## src/rtl/regfile_pkg.sv

```systemverilog
// Shared register-file constants and address type used by the register file
// and its writeback arbiter.
package regfile_pkg;
  localparam int REG_ADDR_W   = $clog2(32);
  localparam int SCALAR_WIDTH = 16;

  typedef logic [REG_ADDR_W-1:0] reg_addr_t;

  localparam reg_addr_t ZERO_REG = reg_addr_t'(0);
endpackage

```

## src/rtl/regfile_wb_arbiter_rr_arbiter.sv

```systemverilog
// Round-robin arbiter: grants the first requester after the last winner,
// and the pointer moves only when a grant is issued.
module rr_arbiter #(
  parameter  int N  = 3,
  localparam int IW = (N > 1) ? $clog2(N) : 1
) (
  input  logic          clk,
  input  logic          rst,
  input  logic [N-1:0]  req,
  input  logic          hold,
  output logic [N-1:0]  grant,
  output logic [IW-1:0] grant_idx
);

  logic [IW-1:0] ptr_q;
  logic [IW-1:0] ptr_d;
  logic [IW:0]   cand_s;
  logic [IW-1:0] idx_s;
  logic          found_s;
  logic          sel_s;

  // Scan requesters from ptr+1 upward (mod N); a reset cycle behaves as a hold.
  always_comb begin
    cand_s  = '0;
    idx_s   = '0;
    found_s = 1'b0;
    sel_s   = 1'b0;
    for (int i = 1; i <= N; i++) begin
      cand_s  = {1'b0, ptr_q} + (IW+1)'(i);
      cand_s  = (cand_s >= (IW+1)'(N)) ? (cand_s - (IW+1)'(N)) : cand_s;
      sel_s   = !found_s && req[cand_s[IW-1:0]] && !hold && !rst;
      idx_s   = sel_s ? cand_s[IW-1:0] : idx_s;
      found_s = found_s | sel_s;
    end
    grant     = found_s ? (N'(1) << idx_s) : '0;
    grant_idx = idx_s;
    ptr_d     = found_s ? idx_s : ptr_q;
  end

  // Pointer register; reset leaves source 0 as the first choice.
  always_ff @(posedge clk) begin
    if (rst) begin
      ptr_q <= IW'(N-1);
    end else begin
      ptr_q <= ptr_d;
    end
  end

endmodule

```

## src/rtl/regfile_wb_arbiter.sv

```systemverilog
// Writeback port arbiter plus busy scoreboard for the scalar register file.
// Optional bypass outputs are enabled with REGFILE_WB_BYPASS_EN.
module regfile_wb_arbiter
  import regfile_pkg::*;
#(
  parameter  int REGISTERS = 32,
  parameter  int WIDTH     = SCALAR_WIDTH,
  parameter  int NUM_SRC   = 3,
  localparam int AW        = $clog2(REGISTERS)
) (
  input  logic                     clk,
  input  logic                     rst,
  input  logic [NUM_SRC-1:0]       src_valid,
  output logic [NUM_SRC-1:0]       src_ready,
  input  logic [NUM_SRC*AW-1:0]    src_addr,
  input  logic [NUM_SRC*WIDTH-1:0] src_data,
  input  logic                     wb_hold,
  output logic                     rf_we,
  output logic [AW-1:0]            rf_addr,
  output logic [WIDTH-1:0]         rf_wdata,
`ifdef REGFILE_WB_BYPASS_EN
  output logic                     byp_hit1,
  output logic                     byp_hit2,
  output logic [WIDTH-1:0]         byp_data,
`endif
  input  logic                     issue_valid,
  input  logic [AW-1:0]            issue_rd,
  input  logic [AW-1:0]            chk_a1,
  input  logic [AW-1:0]            chk_a2,
  input  logic [AW-1:0]            chk_rd,
  output logic                     hazard
);

  localparam int IW = (NUM_SRC > 1) ? $clog2(NUM_SRC) : 1;

  logic [NUM_SRC-1:0]   grant_s;
  logic [IW-1:0]        gidx_s;
  logic                 hs_s;
  logic [AW-1:0]        sel_addr_s;
  logic [WIDTH-1:0]     sel_data_s;
  logic                 sel_nz_s;

  logic                 rf_we_q,    rf_we_d;
  logic [AW-1:0]        rf_addr_q,  rf_addr_d;
  logic [WIDTH-1:0]     rf_wdata_q, rf_wdata_d;
  logic [REGISTERS-1:0] busy_q,     busy_d;
  logic [REGISTERS-1:0] clr_s,      set_s;

  rr_arbiter #(.N(NUM_SRC)) u_arb (
    .clk       (clk),
    .rst       (rst),
    .req       (src_valid),
    .hold      (wb_hold),
    .grant     (grant_s),
    .grant_idx (gidx_s)
  );

  assign src_ready = grant_s;

  // Select the winner's payload and form next-state for port and scoreboard.
  always_comb begin
    hs_s       = |grant_s;
    sel_addr_s = src_addr[gidx_s*AW +: AW];
    sel_data_s = src_data[gidx_s*WIDTH +: WIDTH];
    sel_nz_s   = (sel_addr_s != AW'(ZERO_REG));

    rf_we_d    = hs_s & sel_nz_s;
    rf_addr_d  = (hs_s & sel_nz_s) ? sel_addr_s : rf_addr_q;
    rf_wdata_d = (hs_s & sel_nz_s) ? sel_data_s : rf_wdata_q;

    clr_s  = (hs_s & sel_nz_s) ? (REGISTERS'(1) << sel_addr_s) : '0;
    set_s  = (issue_valid && (issue_rd != AW'(ZERO_REG))) ? (REGISTERS'(1) << issue_rd) : '0;
    // Set is applied after clear so a same-edge reissue keeps the register busy.
    busy_d = ((busy_q & ~clr_s) | set_s) & {{(REGISTERS-1){1'b1}}, 1'b0};
  end

  // Write-port and scoreboard registers; reset drops any in-flight write.
  always_ff @(posedge clk) begin
    if (rst) begin
      rf_we_q    <= 1'b0;
      rf_addr_q  <= '0;
      rf_wdata_q <= '0;
      busy_q     <= '0;
    end else begin
      rf_we_q    <= rf_we_d;
      rf_addr_q  <= rf_addr_d;
      rf_wdata_q <= rf_wdata_d;
      busy_q     <= busy_d;
    end
  end

  assign rf_we    = rf_we_q;
  assign rf_addr  = rf_addr_q;
  assign rf_wdata = rf_wdata_q;

  // Busy is already cleared by the time a write sits on the port, so a busy
  // bit seen alongside a matching write means it was re-set and must stall.
  assign hazard = busy_q[chk_a1] | busy_q[chk_a2] | busy_q[chk_rd];

`ifdef REGFILE_WB_BYPASS_EN
  assign byp_hit1 = rf_we_q & (rf_addr_q == chk_a1) & (chk_a1 != AW'(ZERO_REG));
  assign byp_hit2 = rf_we_q & (rf_addr_q == chk_a2) & (chk_a2 != AW'(ZERO_REG));
  assign byp_data = rf_wdata_q;
`endif

endmodule

```

## config.mk

```make
export PLATFORM = asap7
export DESIGN_NAME = regfile_wb_arbiter
export DESIGN_NICKNAME = d
export VERILOG_FILES = /design/src/rtl/regfile_pkg.sv /design/src/rtl/regfile_wb_arbiter_rr_arbiter.sv /design/src/rtl/regfile_wb_arbiter.sv
export SDC_FILE = /design/constraint.sdc
export NUM_CORES = 1
export LEC_CHECK = 0
export BUFFER_PORTS_ARGS = -buffer_cell BUFx2_ASAP7_75t_R
export CAP_MARGIN = 15
export CORE_UTILIZATION = 44
export CORNER = BC
export CTS_BUF_LIST = BUFx16f_ASAP7_75t_R
export DETAILED_ROUTE_END_ITERATION = 8
export HOLD_SLACK_MARGIN = 15.0
export PLACE_DENSITY = 0.72
export SETUP_SLACK_MARGIN = 5.0
export SKIP_CTS_REPAIR_TIMING = 1
export SYNTH_ARGS = -nofsm -noshare
export SYNTH_HDL_FRONTEND = slang
export SYNTH_SLANG_ARGS = --single-unit
```

## constraint.sdc

```tcl
# times in ps, capacitances in fF
create_clock -name clk -period 625 [get_ports clk]
set_clock_uncertainty 5 [all_clocks]
set_input_delay 125 -clock clk [delete_from_list [all_inputs] [get_ports clk]]
set_output_delay 125 -clock clk [all_outputs]
set_load 10 [all_outputs]
```

## asap7_excerpts/config.mk

```make
# Some lines of asap7/config.mk
# The design's config.mk overrides what is set with ?=.
export DONT_USE_CELLS          = *x1p*_ASAP7* *xp*_ASAP7*
export DONT_USE_CELLS          += SDF* ICG*
export PLACE_DENSITY ?= 0.60
export MIN_ROUTING_LAYER       ?= M2
export MIN_CLK_ROUTING_LAYER   ?= M4
export MAX_ROUTING_LAYER       ?= M7
```

## asap7_excerpts/tech.lef

```lef
# Some lines of asap7/lef/asap7_tech_1x_201209.lef
LAYER M2
  TYPE ROUTING ;
  DIRECTION HORIZONTAL ;
  WIDTH 0.018 ;
  PITCH 0.045 0.036 ;
END M2
LAYER M3
  TYPE ROUTING ;
  DIRECTION VERTICAL ;
  PITCH 0.036 ;
  WIDTH 0.018 ;
END M3
LAYER M4
  TYPE ROUTING ;
  DIRECTION HORIZONTAL ;
  PITCH 0.048 ;
  WIDTH 0.024 ;
END M4
LAYER M5
  TYPE ROUTING ;
  DIRECTION VERTICAL ;
  PITCH 0.048 ;
  WIDTH 0.024 ;
END M5
LAYER M6
  TYPE ROUTING ;
  DIRECTION HORIZONTAL ;
  PITCH 0.064 ;
  WIDTH 0.032 ;
END M6
LAYER M7
  TYPE ROUTING ;
  DIRECTION VERTICAL ;
  PITCH 0.064 ;
  WIDTH 0.032 ;
  TYPE ROUTING ;
  DIRECTION VERTICAL ;
END M7
# Some lines of asap7/lef/asap7sc7p5t_28_R_1x_220121a.lef
SITE asap7sc7p5t
  CLASS CORE ;
  SIZE 0.054 BY 0.270 ;
END asap7sc7p5t
```

## asap7_excerpts/setRC.tcl

```tcl
# Some lines of asap7/setRC.tcl
# kohm/um and fF/um, for estimates until the routed wires are extracted.
set_layer_rc -layer M2 -resistance 4.62311E-02 -capacitance 1.84542E-01
set_layer_rc -layer M3 -resistance 3.63251E-02 -capacitance 1.53955E-01
set_layer_rc -layer M4 -resistance 2.03083E-02 -capacitance 1.89434E-01
set_layer_rc -layer M5 -resistance 1.93005E-02 -capacitance 1.71593E-01
set_layer_rc -layer M6 -resistance 1.18619E-02 -capacitance 1.76146E-01
set_layer_rc -layer M7 -resistance 1.25311E-02 -capacitance 1.47030E-01
set_wire_rc -signal -resistance 3.23151E-02 -capacitance 1.73323E-01
set_wire_rc -clock -resistance 5.13971E-02 -capacitance 1.44549E-01
```

## asap7_excerpts/cells.lib

```liberty
/* An excerpt, not the whole library; the values are those that the flow read. It holds, for a
   selection of cell families, the type with the most instances after synthesis of run 1. Some cells
   of the worst setup path after synthesis of run 1 are included. Some of that path's arcs have
   their delay table, with only the index points near the path's slews and loads. Of an arc's
   conditions, only those that set its delay on the path are kept. Further tables are examples, with
   their first few index points only. All files have the units and conditions of the first. Other
   cells, attributes and tables are omitted. */
/* asap7/lib/NLDM/asap7sc7p5t_AO_RVT_FF_nldm_211120.lib.gz */
library (asap7sc7p5t_AO_RVT_FF_nldm_211120) {
  delay_model : table_lookup;
  capacitive_load_unit (1,ff);
  leakage_power_unit : "1pW";
  time_unit : "1ps";
  voltage_unit : "1V";
  input_threshold_pct_fall : 50;
  input_threshold_pct_rise : 50;
  nom_temperature : 0;
  nom_voltage : 0.77;
  output_threshold_pct_fall : 50;
  output_threshold_pct_rise : 50;
  slew_lower_threshold_pct_fall : 10;
  slew_lower_threshold_pct_rise : 10;
  slew_upper_threshold_pct_fall : 90;
  slew_upper_threshold_pct_rise : 90;
  operating_conditions (PVT_0P77V_0C) {
    process : 1;
    temperature : 0;
    voltage : 0.77;
  }
  lu_table_template (delay_template_7x7_x1) {
    variable_1 : input_net_transition;
    variable_2 : total_output_net_capacitance;
  }
  power_lut_template (power_template_7x7_x1) {
    variable_1 : input_transition_time;
    variable_2 : total_output_net_capacitance;
  }
  cell (AO21x1_ASAP7_75t_R) {
    area : 0.08748;
    leakage_power () {
      value : 82.0151;
    }
    pin (Y) {
      direction : output;
      function : "(A1 * A2) + (B)";
      internal_power () {
        related_pin : "B";
        when : "(!A1 * !A2)";
        rise_power (power_template_7x7_x1) {
          index_1 ("5, 10");
          index_2 ("0.72, 1.44");
          values ( \
            "0.124563, 0.130423", \
            "0.118582, 0.123404" \
          );
        }
      }
    }
    pin (A1) {
      direction : input;
      capacitance : 0.620008;
      rise_capacitance : 0.620008;
      fall_capacitance : 0.611597;
    }
    pin (A2) {
      direction : input;
      capacitance : 0.634173;
      rise_capacitance : 0.634173;
      fall_capacitance : 0.634001;
    }
    pin (B) {
      direction : input;
      capacitance : 0.634463;
      rise_capacitance : 0.626818;
      fall_capacitance : 0.634463;
    }
  }
  cell (AO221x1_ASAP7_75t_R) {
    area : 0.1458;
    pin (Y) {
      direction : output;
      function : "(A1 * A2) + (B1 * B2) + (C)";
      timing () {
        related_pin : "C";
        timing_sense : positive_unate;
        timing_type : combinational;
        when : "(A1 * !A2 * B1 * !B2)";
        cell_fall (delay_template_7x7_x1) {
          index_1 ("5, 10, 20");
          index_2 ("2.88, 5.76, 11.52");
          values ( \
            "27.8095, 35.2134, 48.896", \
            "28.9409, 36.3468, 50.0355", \
            "31.2034, 38.6154, 52.3054" \
          );
        }
      }
    }
    pin (A1) {
      direction : input;
      capacitance : 0.524398;
      rise_capacitance : 0.51688;
      fall_capacitance : 0.524398;
    }
    pin (A2) {
      direction : input;
      capacitance : 0.490212;
      rise_capacitance : 0.487368;
      fall_capacitance : 0.490212;
    }
    pin (B1) {
      direction : input;
      capacitance : 0.570435;
      rise_capacitance : 0.570421;
      fall_capacitance : 0.570435;
    }
    pin (B2) {
      direction : input;
      capacitance : 0.537586;
      rise_capacitance : 0.537586;
      fall_capacitance : 0.532511;
    }
    pin (C) {
      direction : input;
      capacitance : 0.534412;
      rise_capacitance : 0.526688;
      fall_capacitance : 0.534412;
    }
  }
}
/* asap7/lib/NLDM/asap7sc7p5t_INVBUF_RVT_FF_nldm_220122.lib.gz */
library (asap7sc7p5t_INVBUF_RVT_FF_nldm_211120) {
  lu_table_template (delay_template_7x7_x1) {
    variable_1 : input_net_transition;
    variable_2 : total_output_net_capacitance;
  }
  cell (BUFx2_ASAP7_75t_R) {
    area : 0.0729;
    pin (Y) {
      direction : output;
      function : "A";
      timing () {
        related_pin : "A";
        timing_sense : positive_unate;
        timing_type : combinational;
        cell_rise (delay_template_7x7_x1) {
          index_1 ("5, 10, 20, 40");
          index_2 ("5.76, 11.52");
          values ( \
            "19.2469, 27.0069", \
            "20.7855, 28.5441", \
            "23.4934, 31.2509", \
            "27.2907, 35.1222" \
          );
        }
      }
    }
    pin (A) {
      direction : input;
      capacitance : 0.577042;
      rise_capacitance : 0.577042;
      fall_capacitance : 0.576706;
    }
  }
  cell (INVx1_ASAP7_75t_R) {
    area : 0.04374;
    leakage_power () {
      value : 32.6162;
    }
    pin (Y) {
      direction : output;
      function : "!A";
    }
    pin (A) {
      direction : input;
      capacitance : 0.683716;
      rise_capacitance : 0.683678;
      fall_capacitance : 0.683716;
    }
  }
}
/* asap7/lib/NLDM/asap7sc7p5t_OA_RVT_FF_nldm_211120.lib.gz */
library (asap7sc7p5t_OA_RVT_FF_nldm_211120) {
  lu_table_template (delay_template_7x7_x1) {
    variable_1 : input_net_transition;
    variable_2 : total_output_net_capacitance;
  }
  cell (OA21x2_ASAP7_75t_R) {
    area : 0.10206;
    pin (Y) {
      direction : output;
      function : "(A1 * B) + (A2 * B)";
      timing () {
        related_pin : "A2";
        timing_sense : positive_unate;
        timing_type : combinational;
        cell_fall (delay_template_7x7_x1) {
          index_1 ("5, 10, 20");
          index_2 ("1.44, 2.88, 5.76");
          values ( \
            "16.8908, 19.3758, 23.4994", \
            "18.2879, 20.7219, 24.8418", \
            "21.2878, 23.7336, 27.8441" \
          );
        }
      }
    }
    pin (A1) {
      direction : input;
      capacitance : 0.618357;
      rise_capacitance : 0.61012;
      fall_capacitance : 0.618357;
    }
    pin (A2) {
      direction : input;
      capacitance : 0.64849;
      rise_capacitance : 0.64849;
      fall_capacitance : 0.648421;
    }
    pin (B) {
      direction : input;
      capacitance : 0.636321;
      rise_capacitance : 0.636321;
      fall_capacitance : 0.629252;
    }
  }
}
/* asap7/lib/NLDM/asap7sc7p5t_SIMPLE_RVT_FF_nldm_211120.lib.gz */
library (asap7sc7p5t_SIMPLE_RVT_FF_nldm_250407) {
  lu_table_template (delay_template_7x7) {
    variable_1 : input_net_transition;
    variable_2 : total_output_net_capacitance;
  }
  power_lut_template (power_template_7x7) {
    variable_1 : input_transition_time;
    variable_2 : total_output_net_capacitance;
  }
  cell (NAND2x1_ASAP7_75t_R) {
    area : 0.08748;
    cell_leakage_power : 73.0228;
    leakage_power () {
      value : 73.0228;
    }
    pin (Y) {
      direction : output;
      function : "(!A) + (!B)";
      timing () {
        related_pin : "B";
        timing_sense : negative_unate;
        timing_type : combinational;
        cell_fall (delay_template_7x7) {
          index_1 ("20, 40");
          index_2 ("0.72, 1.44");
          values ( \
            "7.52647, 9.95867", \
            "9.01385, 12.2779" \
          );
        }
      }
      internal_power () {
        related_pin : "B";
        rise_power (power_template_7x7) {
          index_1 ("5, 10");
          index_2 ("0.72, 1.44");
          values ( \
            "0.258992, 0.283162", \
            "0.236216, 0.257186" \
          );
        }
      }
    }
    pin (A) {
      direction : input;
      capacitance : 1.07898;
      rise_capacitance : 1.07898;
      fall_capacitance : 1.04531;
    }
    pin (B) {
      direction : input;
      capacitance : 1.08055;
      rise_capacitance : 1.07894;
      fall_capacitance : 1.08055;
    }
  }
}
```

---- Cells and area after synthesis of run 1, for the excerpt's cell types ----
instances and area
  cell                           count  total area (µm²)
  INVx1                          86     3.762
  AO21x1                         65     5.686
  NAND2x1                        60     5.249
  BUFx2                          38     2.770
  OA21x2                         15     1.531
  AO221x1                        1      0.146
  types not in the excerpt (26)  364    50.257
  total                          629    69.401

---- Slew, load and delay along the worst setup path after synthesis of run 1 ----
OpenSTA, ideal clock, no wires.
launch
  kind .................................... input to output
  input arrival ........................... 125.0 ps
arcs
  cell     arc      edges         input transition (ps)  load capacitance (fF)  cell delay (ps)
  BUFx2    A -> Y   rise -> rise  0.0                    9.89                   23.3
  BUFx2    A -> Y   rise -> rise  32.1                   6.21                   26.4
  NAND2x1  B -> Y   rise -> fall  21.8                   0.44                   6.7
  OA211x2  C -> Y   fall -> fall  8.4                    0.63                   26.6
  AO21x1   B -> Y   fall -> fall  9.2                    0.65                   15.7
  OA21x2   A2 -> Y  fall -> fall  6.8                    0.65                   16.1
  OA21x2   A2 -> Y  fall -> fall  6.3                    0.65                   15.9
  OA21x2   A2 -> Y  fall -> fall  6.2                    0.53                   15.7
  AO221x1  C -> Y   fall -> fall  5.9                    10.00                  45.5
end of the path
  data arrival time ....................... 316.7 ps
  required time ........................... 495.0 ps
  path slack .............................. 178.3 ps

==> results of run 1 <==
flip-flops by register name, summed over array words and instances, names as in the netlist:
register	count
rf_addr	5
u_arb.ptr_q	2
busy_q	31
rf_wdata	16
rf_we	1
per-stage QoR:
stage	utilization (%)	setup slack, ps	power, uW
after floorplan	-	178.3	261.4
after global placement	49.56	119.8	286.1
after detailed placement	49.56	115.3	287.6
after CTS	50.67	115.0	408.6
after global routing	50.67	103.3	417.3
final	50.67	117.6	407.8
layer usage:
layer / global-route usage (%) / part of all wire, % / vias to the layer above
M1: - / - / 2375
M2: 20.90 / 38 / 3095
M3: 19.15 / 50 / 334
M4: 2.197 / 7.5 / 82
M5: 2.897 / 4.7 / 0
M6: 0 / 0 / 0
M7: 0 / 0 / -
final cells by class:
type                            count  share of cell area [%]
Inverter                           88                   4.957
Tap cell                           92                   3.403
Multi-Input combinational cell    444                   58.37
Clock inverter                      2                  0.1480
Timing Repair Buffer              116                   10.75
Clock buffer                        5                   2.034
Sequential cell                    55                   20.34
cells by family (layout without fill, tap and decap cells):
group / after synthesis / in the layout / share of synthesized area (%)
compound gates: 203 / 203 / 35.50
buf+inv: 130 / 211 / 10.59
flops: 55 / 55 / 23.11
simple gates: 241 / 241 / 30.80
worst max-delay path: cells and delay by family:
family                 cells  cell delay (ps)
buffers and inverters      3              118
and+or+nand+nor            3              124
layout by cell type (no fill, tap or decap), types with 2 or more instances in the layout:
master / netlist / routed
OA21x2: 15 / 15
OR3x1: 59 / 59
AO21x1: 65 / 65
AO211x2: 2 / 2
AOI21x1: 16 / 16
OR2x2: 10 / 10
AO22x1: 2 / 2
OR4x1: 7 / 7
AND3x1: 31 / 31
AO222x2: 16 / 16
BUFx2: 38 / 115
NOR2x1: 23 / 23
NAND2x1: 60 / 60
DFFHQNx1: 55 / 55
AO31x2: 6 / 6
INVx1: 86 / 87
OAI21x1: 10 / 10
AO32x1: 3 / 3
BUFx16f: 0 / 5
OA31x2: 7 / 7
AND4x1: 7 / 7
AND2x2: 42 / 42
OA211x2: 53 / 53
AOI211x1: 6 / 6
how the worst max path moves through the flow:
stage	slack [ps]	cells after the start	from	to
after floorplan	178	9	chk_a1[0]	hazard
after global placement	120	6	rst	src_ready[1]
after detailed placement	115	6	rst	src_ready[1]
after CTS	115	6	rst	src_ready[1]
after global routing	103	6	rst	src_ready[1]
final	118	6	rst	src_ready[1]
power by group:
group / leakage (uW) / switching (uW) / internal (uW) / total [uW]
clock: 0.00170 / 49.2 / 74.1 / 123
combinational: 0.0389 / 76.5 / 56.1 / 133
sequential: 0.00895 / 7.32 / 144 / 152
==> flow_summary_export.csv, run 1 <==
group,metric,value,unit
worst_setup_path,crit_type,"input port to output port",
floorplanning,core_area,155.6,sq um
detailed_routing,wl_m2,627,microns
power,power_density,5173,nW/um^2
placed_design,dp_hpwl,1336,microns
timing,hold_viol_final,0,
detailed_routing,wl,1643,microns
finish,fin_area,78.83,sq um
worst_setup_path,reg2reg_to,"rf_wdata[12]",
synth,ys_ff_latch,55,
hold_path,hold_depth,1,
timing,min_period,507.4,ps
synth,synth_area_per_cell,0.1103,sq um
outcome,status,"finished, final reports clean",
grt,grt_pass1_wl,2620,microns
worst_setup_path,worstPathRequired,495,ps
synth,synthCells,629,
floorplanning,pin_count,116,
finish,diodes,0,
worst_setup_path,cp_cell_sequence,"BUFx2, NOR2x2, NAND2x1, OR3x1, INVx2, BUFx2",
detailed_routing,wl_m3,815,microns
power,ir_drop,0.001817,V
worst_setup_path,cp_common_cell,"BUFx2",
synth,netlist.area_leader.share,23.11,%
finish,fin_cells,802,
grt,grt_util_all_layers,9.347,%
floorplanning,die_area,212.0,sq um
synth,yosysMostFrequentCell,"INVx1",
timing,maxSlewViolCount,0,
detailed_routing,vias_per_cell,7.339,
worst_setup_path,cp_max_fo,23,
synth,netlist_area,69.40,sq um
timing,slew_headroom,62.13,%
placed_design,place_inst,795,
detailed_routing,first_iter_violations,121,
timing,hold_ws,36.50,ps
hold_path,holdCritStartpoint,"busy_q[24]",
worst_setup_path,worstSetupEndpointType,"output port",
timing,rsz0062_at_grt,"false",
timing,tns,0,ps
timing,setup-violations-final,0,
synth,synth_commonest_cells,"INVx1 (86), AO21x1 (65), NAND2x1 (60)",
floorplanning,start_util,44.60,%
synth,synth_ff_type,"DFFHQNx1",
worst_setup_path,crit_slowest_cell,"OR3x1",
worst_setup_path,rrSetupSlack,267,ps
clock_tree,insertion_delay,34,ps
placed_design,place.gp.congestion,0.5947,
timing,clock.fmax,1971,MHz
floorplanning,rows,46,
finish,syn2layout_area_growth,13.59,%
clock_tree,cts_buffer_depth,2,
finish,nFillCells,837,
clock_tree,numCtsBuffers,5,
placed_design,portBuffers,115,
clock_tree,cts_root_buf,"BUFx16f",
placed_design,placed_area,77.11,sq um
finish,drive_gt1_share,38.87,%
detailed_routing,dr.pass1.iters,4,
synth,async_flop_share,0,%
synth,synth.distinct_cells,32,
clock_tree,clk_pin_slew,9,ps
synth,yosysTopAreaCell,"DFFHQNx1",
finish,ff_latch_area,16.04,sq um
hold_path,hold_end,"busy_q[24]",
grt,grt_pass1_vias,5714,
clock_tree,cts_tree,"done",
worst_setup_path,crit_arrival,377,ps
detailed_routing,antenna_left,0,
worst_setup_path,r2r-start,"u_arb.ptr_q[0]",
detailed_routing,routedWlPerCell,2.049,microns
worst_setup_path,cp_slowest_stage_delay,54,ps
floorplanning,fp.dieW,14.56,microns
timing,worst_pin_slew,121.2,ps
detailed_routing,drc,0,
floorplanning,fp.dieH,14.56,microns
finish,final_nets,800,
finish,multi_input_area,46.01,sq um
synth,synth_nets,719,
detailed_routing,wl_m4,123,microns
synth,ys_seq_area_share,23.11,%
clock_tree,htreeDepth,2,
detailed_routing,via_count,5886,
grt,grt_max_degree,41,
worst_setup_path,cp-start-kind,"input port",
synth,yosys_warnings,1,
hold_path,hp-class,"flip-flop to flip-flop",
worst_setup_path,reg2reg_depth,8,
flow_run,drv_cap,0,
timing,finalCritPeriodShare,81.19,%
clock_tree,numClockSinks,55,
grt,grt_overflow,0,
synth,ys_top_cells_by_area,"DFFHQNx1 (23%), OA211x2 (8.9%), AO21x1 (8.2%)",
power,p_leak,0.04952,uW
Note: power is estimated with default switching activity, not from simulation.
==> run 2: changes to the inputs <==
Settings changed: ABC_AREA set to 1, PLACE_DENSITY 0.72 to 0.74.
Clock period 625 ps to 432 ps, I/O delays scaled along.
==> flow_summary_export.csv, run 2 <==
group,metric,value,unit
clock_tree,insertion_delay,32,ps
synth,synth_area_per_cell,0.1112,sq um
worst_setup_path,cp_common_cell,"INVx2",
detailed_routing,wl_m2,613,microns
worst_setup_path,cp-start-kind,"flip-flop",
worst_setup_path,cp_cell_sequence,"INVx2, NAND3x1, NAND2x1, OAI21x1, NOR2x1, AOI21x1, INVx2, NOR2x2, BUFx3, AND3x1, BUFx2",
worst_setup_path,worstSetupEndpointType,"output port",
floorplanning,die_area,216.3,sq um
clock_tree,numCtsBuffers,5,
timing,setup-violations-final,0,
worst_setup_path,r2r-start,"u_arb.ptr_q[1]",
clock_tree,cts_root_buf,"BUFx16f",
power,ir_drop,0.003050,V
worst_setup_path,cp_top_family,"buffers and inverters",
finish,final_nets,818,
finish,diodes,0,
hold_path,hold_depth,3,
grt,grt_pass1_vias,5567,
worst_setup_path,crit_arrival,323,ps
placed_design,dpl_worst_slack,39.40,ps
detailed_routing,dr.pass1.iters,4,
worst_setup_path,rrSetupSlack,52,ps
synth,synth_commonest_cells,"INVx1 (92), AO21x1 (74), OA21x2 (72)",
placed_design,placed_area,79.42,sq um
detailed_routing,wl,1661,microns
worst_setup_path,crit_type,"flip-flop to output port",
finish,fin_area,81.15,sq um
timing,min_period,414.8,ps
detailed_routing,antenna_left,0,
synth,netlist_area,71.06,sq um
timing,clock.fmax,2411,MHz
finish,final_common_cell,"BUFx2",
floorplanning,pin_count,116,
detailed_routing,routedWlPerCell,2.026,microns
detailed_routing,wl_m4,164,microns
power,power_density,9434,nW/um^2
hold_path,holdCritStartpoint,"rf_wdata[7]",
finish,syn2layout_area_growth,14.20,%
clock_tree,numClockSinks,55,
clock_tree,clk_pin_slew,11,ps
floorplanning,fp.dieH,14.71,microns
worst_setup_path,crit_buf_inv,4,
flow_run,drv_cap,0,
detailed_routing,via_count,5896,
placed_design,place.gp.congestion,0.6288,
timing,hold_ws,42.42,ps
finish,nFillCells,829,
grt,grt_overflow,0,
timing,rsz0062_at_grt,"false",
timing,finalWorstSetupSlack,17.16,ps
detailed_routing,vias_per_cell,7.190,
grt,grt_max_degree,34,
timing,finalCritPeriodShare,96.03,%
floorplanning,rows,46,
worst_setup_path,reg2reg_to,"rf_addr[3]",
grt,grt_util_all_layers,9.352,%
worst_setup_path,cp_slowest_stage_delay,64,ps
timing,hold_viol_final,0,
detailed_routing,first_iter_violations,146,
timing,worst_pin_slew,118.2,ps
synth,async_flop_share,0,%
synth,synth.distinct_cells,28,
synth,yosysTopAreaCell,"DFFHQNx1",
worst_setup_path,crit_slowest_cell,"DFFHQNx1",
finish,drive_gt1_share,31.46,%
synth,synthCells,639,
clock_tree,htreeDepth,2,
detailed_routing,drc,0,
outcome,status,"finished, final reports clean",
floorplanning,start_util,45.28,%
timing,maxSlewViolCount,0,
hold_path,hold_end,"rf_wdata[7]",
finish,top_register,"busy_q",
power,p_leak,0.04748,uW
synth,synth_nets,729,
synth,netlist.area_leader.share,22.57,%
clock_tree,cts_tree,"done",
placed_design,portBuffers,115,
synth,ys_ff_latch,55,
worst_setup_path,reg2reg_depth,14,
clock_tree,cts_buffer_depth,2,
worst_setup_path,worstPathRequired,341,ps
finish,largest_register_ffs,31,
grt,grt_pass1_wl,2654,microns
timing,slew_headroom,63.06,%
hold_path,hp-class,"flip-flop to flip-flop",
synth,yosysMostFrequentCell,"INVx1",
floorplanning,core_area,156.9,sq um
timing,tns,0,ps
synth,ys_top_cells_by_area,"DFFHQNx1 (23%), OAI21x1 (11%), OA21x2 (10%)",
placed_design,dp_hpwl,1362,microns
synth,yosys_warnings,1,
worst_setup_path,cp_max_fo,17,
power,p_total,765.6,uW
detailed_routing,wl_m3,824,microns
floorplanning,fp.dieW,14.71,microns
finish,final_cell_mix,"BUFx2 (115), INVx1 (93), AO21x1 (74)",
synth,ys_seq_area_share,22.57,%
synth,synth_ff_type,"DFFHQNx1",
==> run 2: changes by cell type after synthesis, moves of 16 or more <==
cell	previous run	this run
NAND3x1	0	18
NOR2x1	23	51
AO222x2	16	0
AOI21x1	16	56
OR5x1	0	31
OA21x2	15	72
NAND2x1	60	37
OAI21x1	10	65
AND2x2	42	8
AND3x1	31	4
OA211x2	53	0
OR3x1	59	0
==> run 2: worst max path at each step <==
stage,to,depth (start not counted),slack (ps),start
finish,src_ready[0],11,17,u_arb.ptr_q[1]
global placement,src_ready[0],11,45,src_valid[0]
CTS,src_ready[0],10,12,u_arb.ptr_q[0]
global route,src_ready[0],11,7,u_arb.ptr_q[1]
floorplan,src_ready[0],10,46,rst
detailed placement,src_ready[0],11,39,src_valid[0]
==> run 2: cells by family after synthesis <==
group	share of synthesized area, %
AO/OA/AOI/OAI	41.53
AND/OR/NAND/NOR	24.11
buffers and inverters	11.55
flip-flops	22.57
XOR/XNOR	0.2462
==> run 2: worst register-to-register path, delay by kind of cell, from the launching register on <==
kind                   cells  stage delay (ps)
buffers and inverters      2               52
AO/OA/AOI/OAI              3               58
flip-flops                 1               64
AND/OR/NAND/NOR            9              189
==> run 2: layout make-up <==
cell class                 instances  area (sq um)  area share (%)
multi-input combinational        441         46.82           57.69
sequential                        55         16.05           19.78
timing repair buffer             128         9.521           11.73
inverter                          97         4.359           5.372
tap                               92         2.683           3.306
clock buffer                       5         1.604           1.976
clock inverter                     2        0.1166          0.1437
==> run 2: through the flow <==
stage               util, %  std cells
floorplan                 -        639
global placement      50.60        813
detailed placement    50.60        813
CTS                   51.70        820
global route          51.71        820
finish                51.71        820
==> run 2: routing by layer <==
metal | up-vias | global-route usage (%) | part of all wire (%)
M1 | 2368 | - | -
M2 | 3083 | 21.10 | 37
M3 | 384 | 19.43 | 50
M4 | 61 | 2.624 | 9.9
M5 | 0 | 1.978 | 3.6
M6 | 0 | 0 | 0
M7 | - | 0 | 0
==> run 2: report_power, final <==
part	switching, uW	internal [uW]	total [uW]
Clock	70.6	107	178
Sequential	8.97	224	233
Combinational	236	119	355
